**src/rtl/alu_result_collector.sv**
```systemverilog
// Reassembles the ALU byte-serial result stream into 32-bit words, classifies
// each word, and buffers it in a first-word-fall-through FIFO for the host.
module alu_result_collector #(
  parameter int DEPTH_LOG2 = 2
) (
  input  logic                  clk,
  input  logic                  rst,
  input  logic [7:0]            alu_out,
  input  logic                  alu_done,
  input  logic                  res_ready,
  output logic                  res_valid,
  output logic [31:0]           res_data,
  output logic [3:0]            res_flags,
  output logic [DEPTH_LOG2:0]   level,
  output logic                  frame_err,
  output logic                  ovf_err,
  input  logic                  clr_err
);

  localparam int DEPTH = 2 ** DEPTH_LOG2;
  localparam int PTR_W = DEPTH_LOG2;
  localparam int LVL_W = DEPTH_LOG2 + 1;

  typedef enum logic [1:0] {IDLE, B1, B2, B3} asm_state_t;

  asm_state_t        state;
  logic [23:0]       asm_buf;
  logic [PTR_W-1:0]  wr_ptr;
  logic [PTR_W-1:0]  rd_ptr;
  logic [31:0]       mem_data  [DEPTH];
  logic [3:0]        mem_flags [DEPTH];

  logic        push;
  logic        pop;
  logic        full;
  logic        accept;
  logic        ovf_event;
  logic        frame_event;
  logic [31:0] word;
  logic [3:0]  word_flags;
  logic [7:0]  word_exp;
  logic [22:0] word_man;

  always_comb begin
    word        = {alu_out, asm_buf};
    word_exp    = word[30:23];
    word_man    = word[22:0];
    word_flags  = '0;
    word_flags[3] = (word_exp == 8'hFF) && (word_man != '0);
    word_flags[2] = (word_exp == 8'hFF) && (word_man == '0);
    word_flags[1] = (word_exp == 8'h00) && (word_man == '0);
    word_flags[0] = word[31];
  end

  // A full FIFO still accepts the push when the head is popped in the same cycle.
  always_comb begin
    push        = (state == B3) && alu_done;
    frame_event = (state != IDLE) && !alu_done;
    full        = (level == LVL_W'(DEPTH));
    pop         = (level != '0) && res_ready;
    accept      = push && (!full || pop);
    ovf_event   = push && full && !pop;
  end

  always_ff @(posedge clk or posedge rst) begin
    if (rst) begin
      state     <= IDLE;
      asm_buf   <= '0;
      wr_ptr    <= '0;
      rd_ptr    <= '0;
      level     <= '0;
      frame_err <= 1'b0;
      ovf_err   <= 1'b0;
    end else begin
      if (alu_done) begin
        case (state)
          IDLE: begin asm_buf[7:0]   <= alu_out; state <= B1; end
          B1:   begin asm_buf[15:8]  <= alu_out; state <= B2; end
          B2:   begin asm_buf[23:16] <= alu_out; state <= B3; end
          default: state <= IDLE;
        endcase
      end else begin
        state <= IDLE;
      end

      if (accept) wr_ptr <= wr_ptr + PTR_W'(1);
      if (pop)    rd_ptr <= rd_ptr + PTR_W'(1);

      if (accept && !pop)      level <= level + LVL_W'(1);
      else if (pop && !accept) level <= level - LVL_W'(1);

      frame_err <= (frame_err && !clr_err) || frame_event;
      ovf_err   <= (ovf_err && !clr_err) || ovf_event;
    end
  end

  always_ff @(posedge clk) begin
    if (accept) begin
      mem_data[wr_ptr]  <= word;
      mem_flags[wr_ptr] <= word_flags;
    end
  end

  // Storage has no reset; gating on valid keeps outputs zero while empty.
  always_comb begin
    res_valid = (level != '0);
    res_data  = res_valid ? mem_data[rd_ptr]  : '0;
    res_flags = res_valid ? mem_flags[rd_ptr] : '0;
  end

endmodule

```
**config.mk**
```make
export PLATFORM = ihp-sg13g2
export DESIGN_NAME = alu_result_collector
export DESIGN_NICKNAME = d
export VERILOG_FILES = /design/src/rtl/alu_result_collector.sv
export SDC_FILE = /design/constraint.sdc
export NUM_CORES = 1
export LEC_CHECK = 0
export ABC_AREA = 1
export BUFFER_PORTS_ARGS = -buffer_cell sg13g2_buf_2
export CAP_MARGIN = 20
export CELL_PAD_IN_SITES_DETAIL_PLACEMENT = 1
export CELL_PAD_IN_SITES_GLOBAL_PLACEMENT = 2
export CORE_ASPECT_RATIO = 0.8
export CORE_MARGIN = 17
export CORE_UTILIZATION = 44
export DETAILED_ROUTE_END_ITERATION = 8
export PLACE_DENSITY_LB_ADDON = 0.2
export SLEW_MARGIN = 0
export SYNTH_ARGS = -nofsm -noshare
export SYNTH_HDL_FRONTEND = slang
export SYNTH_SLANG_ARGS = --single-unit
```
**constraint.sdc**
```tcl
create_clock -name clk -period 2.2 [get_ports clk]
set_input_delay 0.33 -clock clk [delete_from_list [all_inputs] [get_ports clk]]
set_output_delay 0.33 -clock clk [all_outputs]
set_load 0.02 [all_outputs]
```
**ihp-sg13g2_excerpts/config.mk**
```make
# Excerpt of ihp-sg13g2/config.mk
# A value set with ?= is a default, which the design's own settings replace.
export DONT_USE_CELLS += \
sg13g2_lgcp_1 \
sg13g2_sighold \
sg13g2_slgcp_1 \
sg13g2_dfrbp_2
export IO_PLACER_V ?= Metal2
export IO_PLACER_H ?= Metal3
export MIN_ROUTING_LAYER    ?= Metal2
export MAX_ROUTING_LAYER    ?= Metal5
```
**ihp-sg13g2_excerpts/tech.lef**
```lef
# Excerpt of ihp-sg13g2/lef/sg13g2_tech.lef
LAYER Metal2
  TYPE ROUTING ;
  DIRECTION VERTICAL ;
  PITCH 0.48 ;
  WIDTH 0.20 ;
END Metal2
LAYER Metal3
  TYPE ROUTING ;
  DIRECTION HORIZONTAL ;
  PITCH 0.42 ;
  WIDTH 0.20 ;
END Metal3
LAYER Metal4
  TYPE ROUTING ;
  DIRECTION VERTICAL ;
  PITCH 0.48 ;
  WIDTH 0.20 ;
END Metal4
LAYER Metal5
  TYPE ROUTING ;
  DIRECTION HORIZONTAL ;
  PITCH 0.42 ;
  WIDTH 0.20 ;
END Metal5
# Excerpt of ihp-sg13g2/lef/sg13g2_stdcell.lef
SITE CoreSite
  CLASS CORE ;
  SIZE 0.48 BY 3.78 ;
END CoreSite
```
**ihp-sg13g2_excerpts/setRC.tcl**
```tcl
# Excerpt of ihp-sg13g2/setRC.tcl
# Resistance in kohm and capacitance in pF, per um of wire. Final timing uses extracted values instead.
set_layer_rc -layer Metal2 -resistance 2.53519E-03 -capacitance 1.69121E-04
set_layer_rc -layer Metal3 -resistance 1.54329E-03 -capacitance 1.82832E-04
set_layer_rc -layer Metal4 -resistance 6.31424E-04 -capacitance 1.66454E-04
set_layer_rc -layer Metal5 -resistance 6.84051E-04 -capacitance 8.57431E-05
set_wire_rc -signal -resistance 2.07259E-03 -capacitance 1.73072E-04
set_wire_rc -clock -resistance 2.48603E-03 -capacitance 1.44812E-04
```
**ihp-sg13g2_excerpts/cells.lib**
```liberty
/* Parts of the Liberty data used for synthesis and timing (excerpt, values as in the source).
   Cells: for some kinds of gate, the type with the most instances after synthesis of the first run.
   It also covers part of the worst setup path after synthesis of the first run. Delay tables are
   given for some arcs of that path. The other tables are samples, cut to their first index points.
   Other cells, attributes and tables are omitted. */
/* ihp-sg13g2/lib/sg13g2_stdcell_typ_1p20V_25C.lib */
library (sg13g2_stdcell_typ_1p20V_25C) {
  delay_model : table_lookup;
  capacitive_load_unit (1,pf);
  leakage_power_unit : "1pW";
  time_unit : "1ns";
  voltage_unit : "1V";
  nom_temperature : 25;
  nom_voltage : 1.2;
  operating_conditions (sg13g2_stdcell_typ_1p20V_25C) {
    process : 1;
    temperature : 25;
    voltage : 1.2;
  }
  lu_table_template (TIMING_DELAY_7x7ds1) {
    variable_1 : input_net_transition;
    variable_2 : total_output_net_capacitance;
  }
  power_lut_template (passive_POWER_7x1ds1) {
    variable_1 : input_transition_time;
  }
  cell (sg13g2_buf_1) {
    area : 7.2576;
    pin (X) {
      direction : "output";
      function : "A";
      timing () {
        related_pin : "A";
        timing_sense : positive_unate;
        timing_type : combinational;
        cell_fall (TIMING_DELAY_7x7ds1) {
          index_1 ("0.0186, 0.0966, 0.174, 0.3294, 0.6408, 1.263, 2.5074");
          index_2 ("0.001, 0.0234, 0.039, 0.0648, 0.108, 0.18, 0.3");
          values ( \
            "0.0526983, 0.107891, 0.142774, 0.200168, 0.296146, 0.455843, 0.722237", \
            "0.0854813, 0.142136, 0.177085, 0.234525, 0.330515, 0.491617, 0.756459", \
            "0.105421, 0.163464, 0.198522, 0.256115, 0.352066, 0.511884, 0.778005", \
            "0.132725, 0.194589, 0.229552, 0.287209, 0.383192, 0.54323, 0.809102", \
            "0.16867, 0.237272, 0.27227, 0.32979, 0.425438, 0.585066, 0.851331", \
            "0.212305, 0.292907, 0.329177, 0.387075, 0.482603, 0.641712, 0.908017", \
            "0.262584, 0.362418, 0.402889, 0.463657, 0.559591, 0.719389, 0.985341" \
          );
        }
      }
    }
    pin (A) {
      direction : "input";
      capacitance : 0.00226339;
      rise_capacitance : 0.00229273;
      fall_capacitance : 0.00223405;
    }
  }
  cell (sg13g2_dfrbpq_1) {
    area : 48.9888;
    cell_leakage_power : 510.516;
    pin (Q) {
      direction : "output";
      function : "IQ";
      timing () {
        related_pin : "CLK";
        timing_sense : non_unate;
        timing_type : rising_edge;
        cell_fall (TIMING_DELAY_7x7ds1) {
          index_1 ("0.0186, 0.0966, 0.174, 0.3294, 0.6408, 1.263, 2.5074");
          index_2 ("0.001, 0.0234, 0.039, 0.0648, 0.108, 0.18, 0.3");
          values ( \
            "0.154285, 0.209118, 0.243731, 0.300859, 0.396453, 0.555453, 0.820278", \
            "0.191894, 0.246853, 0.281603, 0.338701, 0.434144, 0.593605, 0.857955", \
            "0.217177, 0.272107, 0.306819, 0.363899, 0.459339, 0.618299, 0.883161", \
            "0.253708, 0.308658, 0.343414, 0.400468, 0.495945, 0.654813, 0.919667", \
            "0.304544, 0.359502, 0.394272, 0.451322, 0.546755, 0.705678, 0.97054", \
            "0.373717, 0.428682, 0.463415, 0.520528, 0.615938, 0.774976, 1.03977", \
            "0.460282, 0.51517, 0.549932, 0.607023, 0.702482, 0.861511, 1.12629" \
          );
        }
      }
    }
    pin (CLK) {
      direction : "input";
      capacitance : 0.00276968;
      rise_capacitance : 0.00296935;
      fall_capacitance : 0.00253673;
      internal_power () {
        rise_power (passive_POWER_7x1ds1) {
          index_1 ("0.0186, 0.0966, 0.174");
          values ( \
            "0.0110468, 0.0106605, 0.0106869" \
          );
        }
      }
    }
    pin (D) {
      direction : "input";
      capacitance : 0.00141962;
      rise_capacitance : 0.00140953;
      fall_capacitance : 0.00142972;
    }
    pin (RESET_B) {
      direction : "input";
      capacitance : 0.00508666;
      rise_capacitance : 0.00509659;
      fall_capacitance : 0.00507838;
    }
    ff (IQ,IQN) {
      clear : "RESET_B'";
      clocked_on : "CLK";
      next_state : "D";
    }
  }
  cell (sg13g2_inv_1) {
    area : 5.4432;
    cell_leakage_power : 63.0032;
    pin (Y) {
      direction : "output";
      function : "!(A)";
    }
    pin (A) {
      direction : "input";
      capacitance : 0.00286745;
      rise_capacitance : 0.0029192;
      fall_capacitance : 0.00281571;
    }
  }
  cell (sg13g2_nand2_1) {
    area : 7.2576;
    cell_leakage_power : 81.2456;
    pin (Y) {
      direction : "output";
      function : "!(A*B)";
    }
    pin (A) {
      direction : "input";
      capacitance : 0.00288593;
      rise_capacitance : 0.00292764;
      fall_capacitance : 0.00284422;
    }
    pin (B) {
      direction : "input";
      capacitance : 0.00297812;
      rise_capacitance : 0.00309603;
      fall_capacitance : 0.0028602;
    }
  }
  cell (sg13g2_o21ai_1) {
    area : 9.072;
    cell_leakage_power : 126.64;
    pin (Y) {
      direction : "output";
      function : "!((A1+A2)*B1)";
    }
    pin (A1) {
      direction : "input";
      capacitance : 0.00337155;
      rise_capacitance : 0.00346418;
      fall_capacitance : 0.00327892;
    }
    pin (A2) {
      direction : "input";
      capacitance : 0.0033406;
      rise_capacitance : 0.00352754;
      fall_capacitance : 0.00315366;
    }
    pin (B1) {
      direction : "input";
      capacitance : 0.00320963;
      rise_capacitance : 0.00329962;
      fall_capacitance : 0.00311964;
    }
  }
}
```
; ---- Yosys cells after proc, flatten, opt, wreduce, memory -nomap -nowiden
; Memory sizes are Yosys's and may differ from the RTL's.
; Index checks and enable logic that the tools add are counted.
[word_totals]
ram_bits = 144
register_bits = 35
word_cells = 59
in_bits = 13
output_inout_bits = 42
mem_count = 2
[op_classes]
mux = 8
addsub = 4
reduce_logical = 31
n_eq_ne = 5
[memory_table]
columns = name, depth, width, read_ports, rd_clocked_by_memory_dff, wr, line_no
row1 = mem_data, 4, 32, 1, 0, 1, 30  ; logic [31:0] mem_data [DEPTH];
row2 = mem_flags, 4, 4, 1, 0, 1, 31  ; logic [3:0] mem_flags [DEPTH];
[ops]
columns = cell, count
row1 = 32-bit two-way mux, 1
row2 = 23-bit logical NOT, 1
row3 = 23-bit nonzero test, 1
row4 = 1-bit logical AND, 13
row5 = 8-bit equality test (second input constant), 1
row6 = 8-bit logical NOT, 1
row7 = 3-bit two-way mux, 2
row8 = 2-bit case mux with 3 select lines, 1
row9 = 2-bit AND reduction, 3
row10 = 1-bit logical NOT, 5
row11 = 2-bit by 1-bit adder with 2-bit output (second input constant), 2
row12 = 2-bit equality test (second input constant), 2
row13 = 4-bit two-way mux, 1
row14 = 2-bit nonzero test, 2
row15 = 3-bit by 1-bit adder with 3-bit output (second input constant), 1
row16 = 3-bit equality test (second input constant), 1
row17 = 1-bit logical OR, 3
row18 = 3-bit nonzero test, 1
row19 = 3-bit by 1-bit subtractor with 3-bit output (second input constant), 1
row20 = 2-bit by 1-bit equality test with 1-bit output (second input constant), 1
row21 = 2-bit logical NOT, 1
row22 = 1-bit two-way mux, 2
row23 = 2-bit two-way mux, 1

; ---- Depth between registers and ports, before layout
; Gate-level depths: netlist of the first run.
[depth]
word_depth = 8
mapped_depth = 11
mapped_depth_nobuf = 11

; ---- Least setup slack after synthesis of the first run
; OpenSTA, ideal clock, no wires.
[synth_path]
kind = reg-to-output
startpoint = register level[0]
endpoint = output port res_flags[0]
n_path_buf = 2
required_time_ps = 1870
setup_slack_ps = 742
stages_incl_launch_ff = 7
arrival_ps = 1128
path_cell_list = dfrbpq_1 -> nor2_2 -> nand2_1 -> inv_1 -> buf_1 -> a21oi_1 -> buf_1
[synth_between]
elab_chain_cells = 2
[synth_rtl]
columns = item, line_no
row1 = "start, declared", 14  ; output logic [DEPTH_LOG2:0] level,
row2 = "start signal, assigned", 89  ; if (accept && !pop) level <= level + LVL_W'(1);
row3 = "start signal, assigned", 90  ; else if (pop && !accept) level <= level - LVL_W'(1);
row4 = 3-bit nonzero test, 106  ; res_valid = (level != '0);
row5 = net res_valid, 11  ; output logic res_valid,
row6 = 4-bit two-way mux, 108  ; res_flags = res_valid ? mem_flags[rd_ptr] : '0;
row7 = "end, declared", 13  ; output logic [3:0] res_flags,
; The timed path passes the listed nets, and every way through them passes these cells.

; ---- Final worst setup path of the first run
[layout_path]
startpoint = register rd_ptr[0]
endpoint = output port res_data[11]
[layout_between]
elab_chain_cells = 2
[layout_rtl]
columns = item, line_no
row1 = "start, declared", 29  ; logic [PTR_W-1:0] rd_ptr;
row2 = "start signal, assigned", 87  ; if (pop) rd_ptr <= rd_ptr + PTR_W'(1);
row3 = memory read 4 x 32 bit, --
row4 = 32-bit two-way mux, 107  ; res_data = res_valid ? mem_data[rd_ptr] : '0;
row5 = "end, declared", 12  ; output logic [31:0] res_data,
; Every way passes these cells.

; ---- The excerpt's cells in the synthesized netlist of the first run
[synth_cell_usage]
columns = cell, count, area_um2
row1 = dfrbpq_1, 175, 8573.0
row2 = o21ai_1, 127, 1152.1
row3 = nand2_1, 127, 921.7
row4 = inv_1, 84, 457.2
row5 = buf_1, 38, 275.8
row6 = other types (21), 394, 4296.5
row7 = total, 945, 15676.4

; ---- Cell delays on the worst setup path before layout of the first run
; OpenSTA, ideal clock, no wires.
[synth_path_start]
kind = reg-to-output
launch_clock_arrival_ns = 0.0000
[synth_path_arcs]
columns = cell, pins, edge_in_out, input_slew_ns, fanout, load_cap_pF, cell_delay_ns
row1 = dfrbpq_1, CLK to Q, rise to fall, 0.0000, 6, 0.0428, 0.2432
row2 = nor2_2, A to Y, fall to rise, 0.1365, 4, 0.0148, 0.1183
row3 = nand2_1, A to Y, rise to fall, 0.0914, 3, 0.0257, 0.1722
row4 = inv_1, A to Y, fall to rise, 0.1578, 8, 0.0216, 0.1455
row5 = buf_1, A to X, rise to rise, 0.1179, 10, 0.0295, 0.1722
row6 = a21oi_1, B1 to Y, rise to fall, 0.1287, 2, 0.0222, 0.1303
row7 = buf_1, A to X, fall to fall, 0.1449, 1, 0.0200, 0.1467
[synth_capture]
arrival_ns = 1.1284
required_time_ns = 1.8700
setup_slack_ns = 0.7416

==> results of run 1 <==
## through the flow
step           hold WS [ps]  total power [mW]
6_report                143              13.2
5_1_grt                 109              13.9
4_1_cts                 129              13.3
3_5_place_dp            279              10.0
3_3_place_gp            274              9.91
2_1_floorplan           265              8.75
## where the power goes
group	switching (mW)	internal, mW	total, mW
Sequential	0.421	6.01	6.44
Combinational	2.11	1.40	3.51
Clock	1.05	2.18	3.23
Total	3.58	9.59	13.2
## how the worst max path moves through the flow
stage / slack, ps / start / end / depth (start not counted)
6_report: 180 / rd_ptr[0] / res_data[11] / 8
4_1_cts: 140 / rd_ptr[0] / res_data[11] / 8
3_3_place_gp: 590 / rd_ptr[0] / res_data[10] / 8
3_5_place_dp: 550 / rd_ptr[0] / res_data[11] / 8
5_1_grt: 9 / rd_ptr[0] / res_data[10] / 8
2_1_floorplan: 740 / level[0] / res_flags[0] / 6
## registers in the layout, summed over array words and instances (netlist names)
name / count
ovf_err: 1
level: 3
frame_err: 1
mem_flags: 16
state: 2
wr_ptr: 2
mem_data: 124
rd_ptr: 2
asm_buf: 24
## routing by layer
layer	routed length, um	part of all wire (%)	vias up	track usage, %
Metal3	14600	46	49	14.5
Metal5	0	0	-	0
Metal4	263	0.82	0	0
Metal2	17000	53	3074	20.9
Metal1	-	-	3688	-
## cell usage in the layout, fill, tap and decap left out, types with 2 or more instances in the layout
master	synthesis	final
nand2_2	3	3
a21oi_2	60	60
dfrbpq_1	175	175
nand2_1	127	127
tiehi	1	140
inv_1	84	99
nor2_2	5	5
buf_8	8	34
nor2_1	77	77
nor3_2	2	2
nor3_1	3	3
nand2b_1	72	72
xnor2_1	5	5
a21o_1	32	32
buf_1	38	91
a21oi_1	44	44
buf_2	7	67
o21ai_1	127	127
buf_16	6	16
nand3_1	52	52
nand4_1	8	8
inv_2	3	3
## layout make-up
class	instances	area, sq um
Sequential cell	175	8570
Multi-Input combinational cell	620	5770
Tie cell	140	1020
Inverter	87	479
Clock inverter	15	81.6
Timing Repair Buffer	160	1310
Fill cell	2368	16300
Clock buffer	49	1500
## cell families after synthesis
logic type,count (synthesis)
flip-flops,175
XOR/XNOR,5
other,1
AND/OR/NAND/NOR,352
buffers and inverters,149
AO/OA/AOI/OAI,263
## worst max-delay path: stages, from the launching register on
cell and delay, ps:
dfrbpq_1 200, buf_1 180, buf_2 170, buf_1 180, buf_1 190, o21ai_1 90
a21o_1 120, a21oi_1 70, buf_2 110
==> reports/results.tsv, run 1 <==
metric	value	unit
die_w	245	um
die-area	49700	sq um
arrival	1690	ps
clock_sinks	175	
min-delay-start	alu_out[7]	
worst_slack	178	ps
synthFlopType	dfrbpq_1	
final_cells	1246	
yosysWarnings	1	
max_slew.worst_pin.slew	380	ps
hpwl	24.3	mm
stdcell_area	18700	sq um
leakagePower	1010	nW
netlist_area	15700	sq um
placed_cell_area	17100	sq um
overflow	0	
synth-seq-cells	175	
cts_tree	built	
cts_buffers	49	
vias	6811	
core-area	35000	sq um
start_util	44.7	%
timing.rr.end	mem_data[2][9]	
cts_buffer_depth	3	
fin_crit	2020	ps
tns	0	ps
startpoint_type	flip-flop	
fmax	495	MHz
drv_cap	0	
synth.area.top_cells	dfrbpq_1 (55%), o21ai_1 (7.3%), nand2_1 (5.9%)	
synth_compound_area_share	18.0	%
irDropWorstVdd	9.07	mV
drv_fanout	1	
grt_pass1_wl	50.7	mm
drtIter0Drc	243	
cts_setup_buffers	0	
die_h	203	um
outcome	finished, violations left	
cts-root-buf	buf_8	
rsz0062_at_grt	no	
drcViolationCount	0	
synth_common_cells	dfrbpq_1 (175), nand2_1 (127), o21ai_1 (127)	
antenna_found_initial	0	
area_growth	19.5	%
worstRegToRegCells	8	
synth_comb_area_leader	simple AND/OR/NAND/NOR gates	
min_to	mem_flags[3][0]	
avgSynthCellArea	16.6	sq um
yosysUniqueCellTypes	26	
wire_per_inst	25.6	um
muxShareOfSynthArea	0	%
slew_headroom	84.9	%
drive_gt1_share	15.3	%
criticalPathCategory	reg -> out	
synth-xor-area-share	0.463	%
dpl_worst_slack	555	ps
dp.cells	1182	
path_max_fanout	8	
postSynthCellCount	945	
violations	fanout limit	
grt_max_degree	17	
ff2ff_setup_slack	690	ps
setup_viol	0	
port-buffer-count	54	
ctsResizeCount	0	
num_tap_cells	0	
clk_latency	380	ps
row_count	44	
hold_class	in -> reg	
gp_congestion	0.493	
via_per_inst	5.47	
end_kind	output pin	
slew_violations	0	
grt_usage	8.68	%
fin_nets	1246	
antenna_cells	0	
grt_pass1_vias	7521	
skew	11.6	ps
seq_area_frac_synth	54.7	%
antenna_left	0	
htreeDepth	5	
fin_util	53.5	%
synth_top_area_share	54.7	%
synth_top_area_cell	dfrbpq_1	
clk_pin_slew	30	ps
holdPathStages	3	
synth_simple_gate_area_share	18.3	%
num_io_pins	55	
fin_crit_sh	91.9	%
drt_first_pass_iters	4	
hold_buffers	0	
r2r_start	level[0]	
synth_most_common_cell	dfrbpq_1	
drt_wl_total	31.9	mm
power_density	703	nW/um^2
finalHoldViolations	0	
required	1870	ps
Note: power is estimated with default switching activity, not from simulation.
==> run 2: changes to the inputs <==
- GPL_TIMING_DRIVEN: not set -> 1
- PLACE_DENSITY_LB_ADDON: 0.2 -> 0.08
==> reports/results.tsv, run 2 (synthesized netlist as in run 1, its figures left out) <==
metric	value	unit
die_h	203	um
fin_crit_sh	90.5	%
fillers	2364	
end_kind	output pin	
grt_max_degree	17	
start_util	44.7	%
cts_setup_buffers	0	
drv_cap	0	
largestRegisters	mem_data (124), asm_buf (24), mem_flags (16)	
drcViolationCount	0	
num_io_pins	55	
drt_wl_total	32.1	mm
finalPower	13.2	mW
fmax	502	MHz
num_tap_cells	0	
criticalPathCategory	reg -> out	
power_density	706	nW/um^2
grt_pass1_vias	7431	
final_cells	1241	
required	1870	ps
drt_first_pass_iters	4	
max_slew.worst_pin.slew	449	ps
outcome	finished, violations left	
violations	fanout limit	
worst_slack	209	ps
fin_util	53.4	%
largest_reg_flops	124	
die-area	49700	sq um
clk_pin_slew	30	ps
skew	8.68	ps
grt_pass1_wl	50.3	mm
drv_fanout	1	
stdcell_area	18700	sq um
hpwl	24.2	mm
dpl_worst_slack	566	ps
via_per_inst	5.51	
startpoint_type	flip-flop	
hold_buffers	0	
holdPathStages	3	
tns	0	ps
drtIter0Drc	229	
drive_gt1_share	15.1	%
timing.hold.ws	135	ps
arrival	1660	ps
clock_sinks	175	
slew_headroom	82.1	%
vias	6844	
final_common_cell	dfrbpq_1	
port-buffer-count	54	
area_growth	19.4	%
cts_tree	built	
clk_latency	380	ps
cts-root-buf	buf_8	
top_register	mem_data	
antenna_cells	0	
final_cell_mix	dfrbpq_1 (175), tiehi (140), nand2_1 (127), o21ai_1 (127), inv_1 (98)	
irDropWorstVdd	13.9	mV
rsz0062_at_grt	no	
grt_usage	8.68	%
core-area	35000	sq um
antenna_left	0	
setup_viol	0	
hold_class	in -> reg	
placed_cell_area	17100	sq um
dp.cells	1177	
fin_nets	1241	
row_count	44	
cts_buffer_depth	3	
ctsResizeCount	0	
finalHoldViolations	0	
overflow	0	
fin_crit	1990	ps
gp_congestion	0.504	
cts_buffers	49	
wire_per_inst	25.9	um
worstRegToRegCells	8	
die_w	245	um
leakagePower	1010	nW
slew_violations	0	
path_max_fanout	8	
htreeDepth	5	
antenna_found_initial	0	
run 2: cell type report:
class	count	area (sq um)	share of cell area [%]
flip-flops and latches	175	8570	45.8
multi-input cells	620	5770	30.9
clock buffers	49	1500	8.04
repair buffers	155	1280	6.86
tie cells	140	1020	5.43
inverters	87	481	2.57
clock inverters	15	81.6	0.436
run 2: critical path: stages, from the launching register on:
cell and delay [ps]:
dfrbpq_1 190, buf_1 190, buf_1 200, buf_1 220, o21ai_1 130, a21o_1 130, a21oi_1 100, buf_2 130
run 2: per-layer routing:
metal   GRT usage, %  vias to the layer above  wire length [um]
Metal5             0                        -                13
Metal2          21.1                     3112             17300
Metal1             -                     3684                 -
Metal4             0                        4               217
Metal3          14.4                       44             14500
run 2: final timing paths:
| path | slack, ps | end | start |
|---|---|---|---|
| setup / recovery | 210 | res_data[28] | rd_ptr[0] |
| hold / removal | 130 | mem_flags[3][0] | alu_out[7] |
| setup reg to reg | 730 | mem_data[2][7] | level[0] |
| hold reg to reg | 290 | mem_data[1][6] | mem_data[1][6] |
| max in group asynchronous | 1360 | asm_buf[18] | rst |
| min in group asynchronous | 400 | frame_err | rst |
run 2: power breakdown:
group | total [mW] | internal [mW] | switching (mW)
logic | 3.52 | 1.40 | 2.12
registers | 6.44 | 6.01 | 0.422
clock network | 3.26 | 2.18 | 1.08
==> run 3: changes to the inputs <==
- CORE_ASPECT_RATIO: 0.8 -> not set
==> reports/results.tsv, run 3 (synthesized netlist as in run 1, its figures left out) <==
metric	value	unit
fin_util	53.7	%
grt_usage	8.87	%
grt_max_degree	17	
finalHoldViolations	0	
fillers	2334	
cts_setup_buffers	0	
final_common_cell	dfrbpq_1	
antenna_left	0	
top_register	mem_data	
drtIter0Drc	231	
arrival	1670	ps
cts_buffers	49	
multi_input_area	5770	sq um
drt_wl_total	31.8	mm
port-buffer-count	54	
vias	6813	
fin_nets	1239	
max_slew.worst_pin.slew	459	ps
hpwl	23.8	mm
hold_buffers	0	
fin_crit	2000	ps
grt_pass1_wl	50.7	mm
stdcell_area	18700	sq um
cpPeakStageDelay	200	ps
violations	fanout limit	
drive_gt1_share	15.1	%
die_w	223	um
htreeDepth	5	
path_max_fanout	8	
end_kind	output pin	
antenna_cells	0	
drv_cap	0	
required	1870	ps
rsz0062_at_grt	no	
placed_cell_area	17100	sq um
cts_tree	built	
cts-root-buf	buf_8	
finalPower	13.2	mW
largest_reg_flops	124	
setup_viol	0	
cpMostUsedCell	buf_1	
num_tap_cells	0	
worst_path_max_delay_cell	dfrbpq_1	
die_h	223	um
worst_slack	197	ps
via_per_inst	5.50	
largestRegisters	mem_data (124), asm_buf (24), mem_flags (16)	
dpl_worst_slack	566	ps
outcome	finished, violations left	
die-area	49600	sq um
seq_area	8570	sq um
drcViolationCount	0	
power_density	705	nW/um^2
fin_crit_sh	91.1	%
criticalPathCategory	reg -> out	
irDropWorstVdd	24.5	mV
final_cell_mix	dfrbpq_1 (175), tiehi (140), nand2_1 (127), o21ai_1 (127), inv_1 (99)	
grt_pass1_vias	7501	
drv_fanout	1	
row_count	49	
clk_pin_slew	30	ps
skew	12.6	ps
cts_buffer_depth	3	
slew_headroom	81.7	%
antenna_found_initial	0	
leakagePower	1010	nW
num_io_pins	55	
crit_chain	buf_1, buf_1, buf_1, buf_1, o21ai_1, a21o_1, a21oi_1, buf_2	
start_util	45.0	%
hold_class	in -> reg	
fmax	499	MHz
wire_per_inst	25.6	um
gp_congestion	0.509	
clk_latency	380	ps
ctsResizeCount	0	
startpoint_type	flip-flop	
core-area	34900	sq um
overflow	0	
tns	0	ps
area_growth	19.3	%
drt_first_pass_iters	4	
clock_sinks	175	
slew_violations	0	
run 3: cell types whose count changed in the layout (fill, tap and decap cells not counted):
cell   delta
buf_2     +1
buf_4     -2
inv_1     +1
inv_2     -1
buf_8     +1
buf_1     -2
run 3: per-stage QoR:
step                      hold slack (ps)  std cells
final                                 143       1239
after floorplan                       265       1084
after global placement                275       1175
after global routing                  127       1239
after CTS                             118       1239
after detailed placement              280       1175
run 3: routing by layer:
layer,GRT usage (%),routed length (um),vias up
Metal1,-,-,3676
Metal2,21.1,16900,3089
Metal3,14.9,14600,46
Metal4,0,208,2
Metal5,0,54,-
run 3: worst max-delay path: cells and delay by family (launching register included):
family | cells | cell delay (ps)
flops | 1 | 200
buf+inv | 5 | 820
compound gates | 3 | 280
run 3: area by class of cell:
class	instances	share of cell area, %
clock buffers	49	8.04
clock inverters	15	0.437
repair buffers	153	6.80
multi-input cells	620	30.9
inverters	87	2.56
tie cells	140	5.43
flip-flops and latches	175	45.8
run 3: power by group:
group	switching, mW	internal (mW)
logic	2.10	1.40
registers	0.414	6.01
clock network	1.07	2.18
run 3: final timing paths:
path	slack, ps	end	from	cells after the start
worst max-delay path	200	res_data[18]	rd_ptr[0]	8
worst min-delay path	140	mem_data[3][28]	alu_out[4]	3
worst max register to register	720	mem_data[0][30]	level[0]	9
worst min register to register	280	mem_data[1][27]	mem_data[1][27]	2
max in group asynchronous	1370	asm_buf[23]	rst	4
min in group asynchronous	330	asm_buf[8]	rst	2
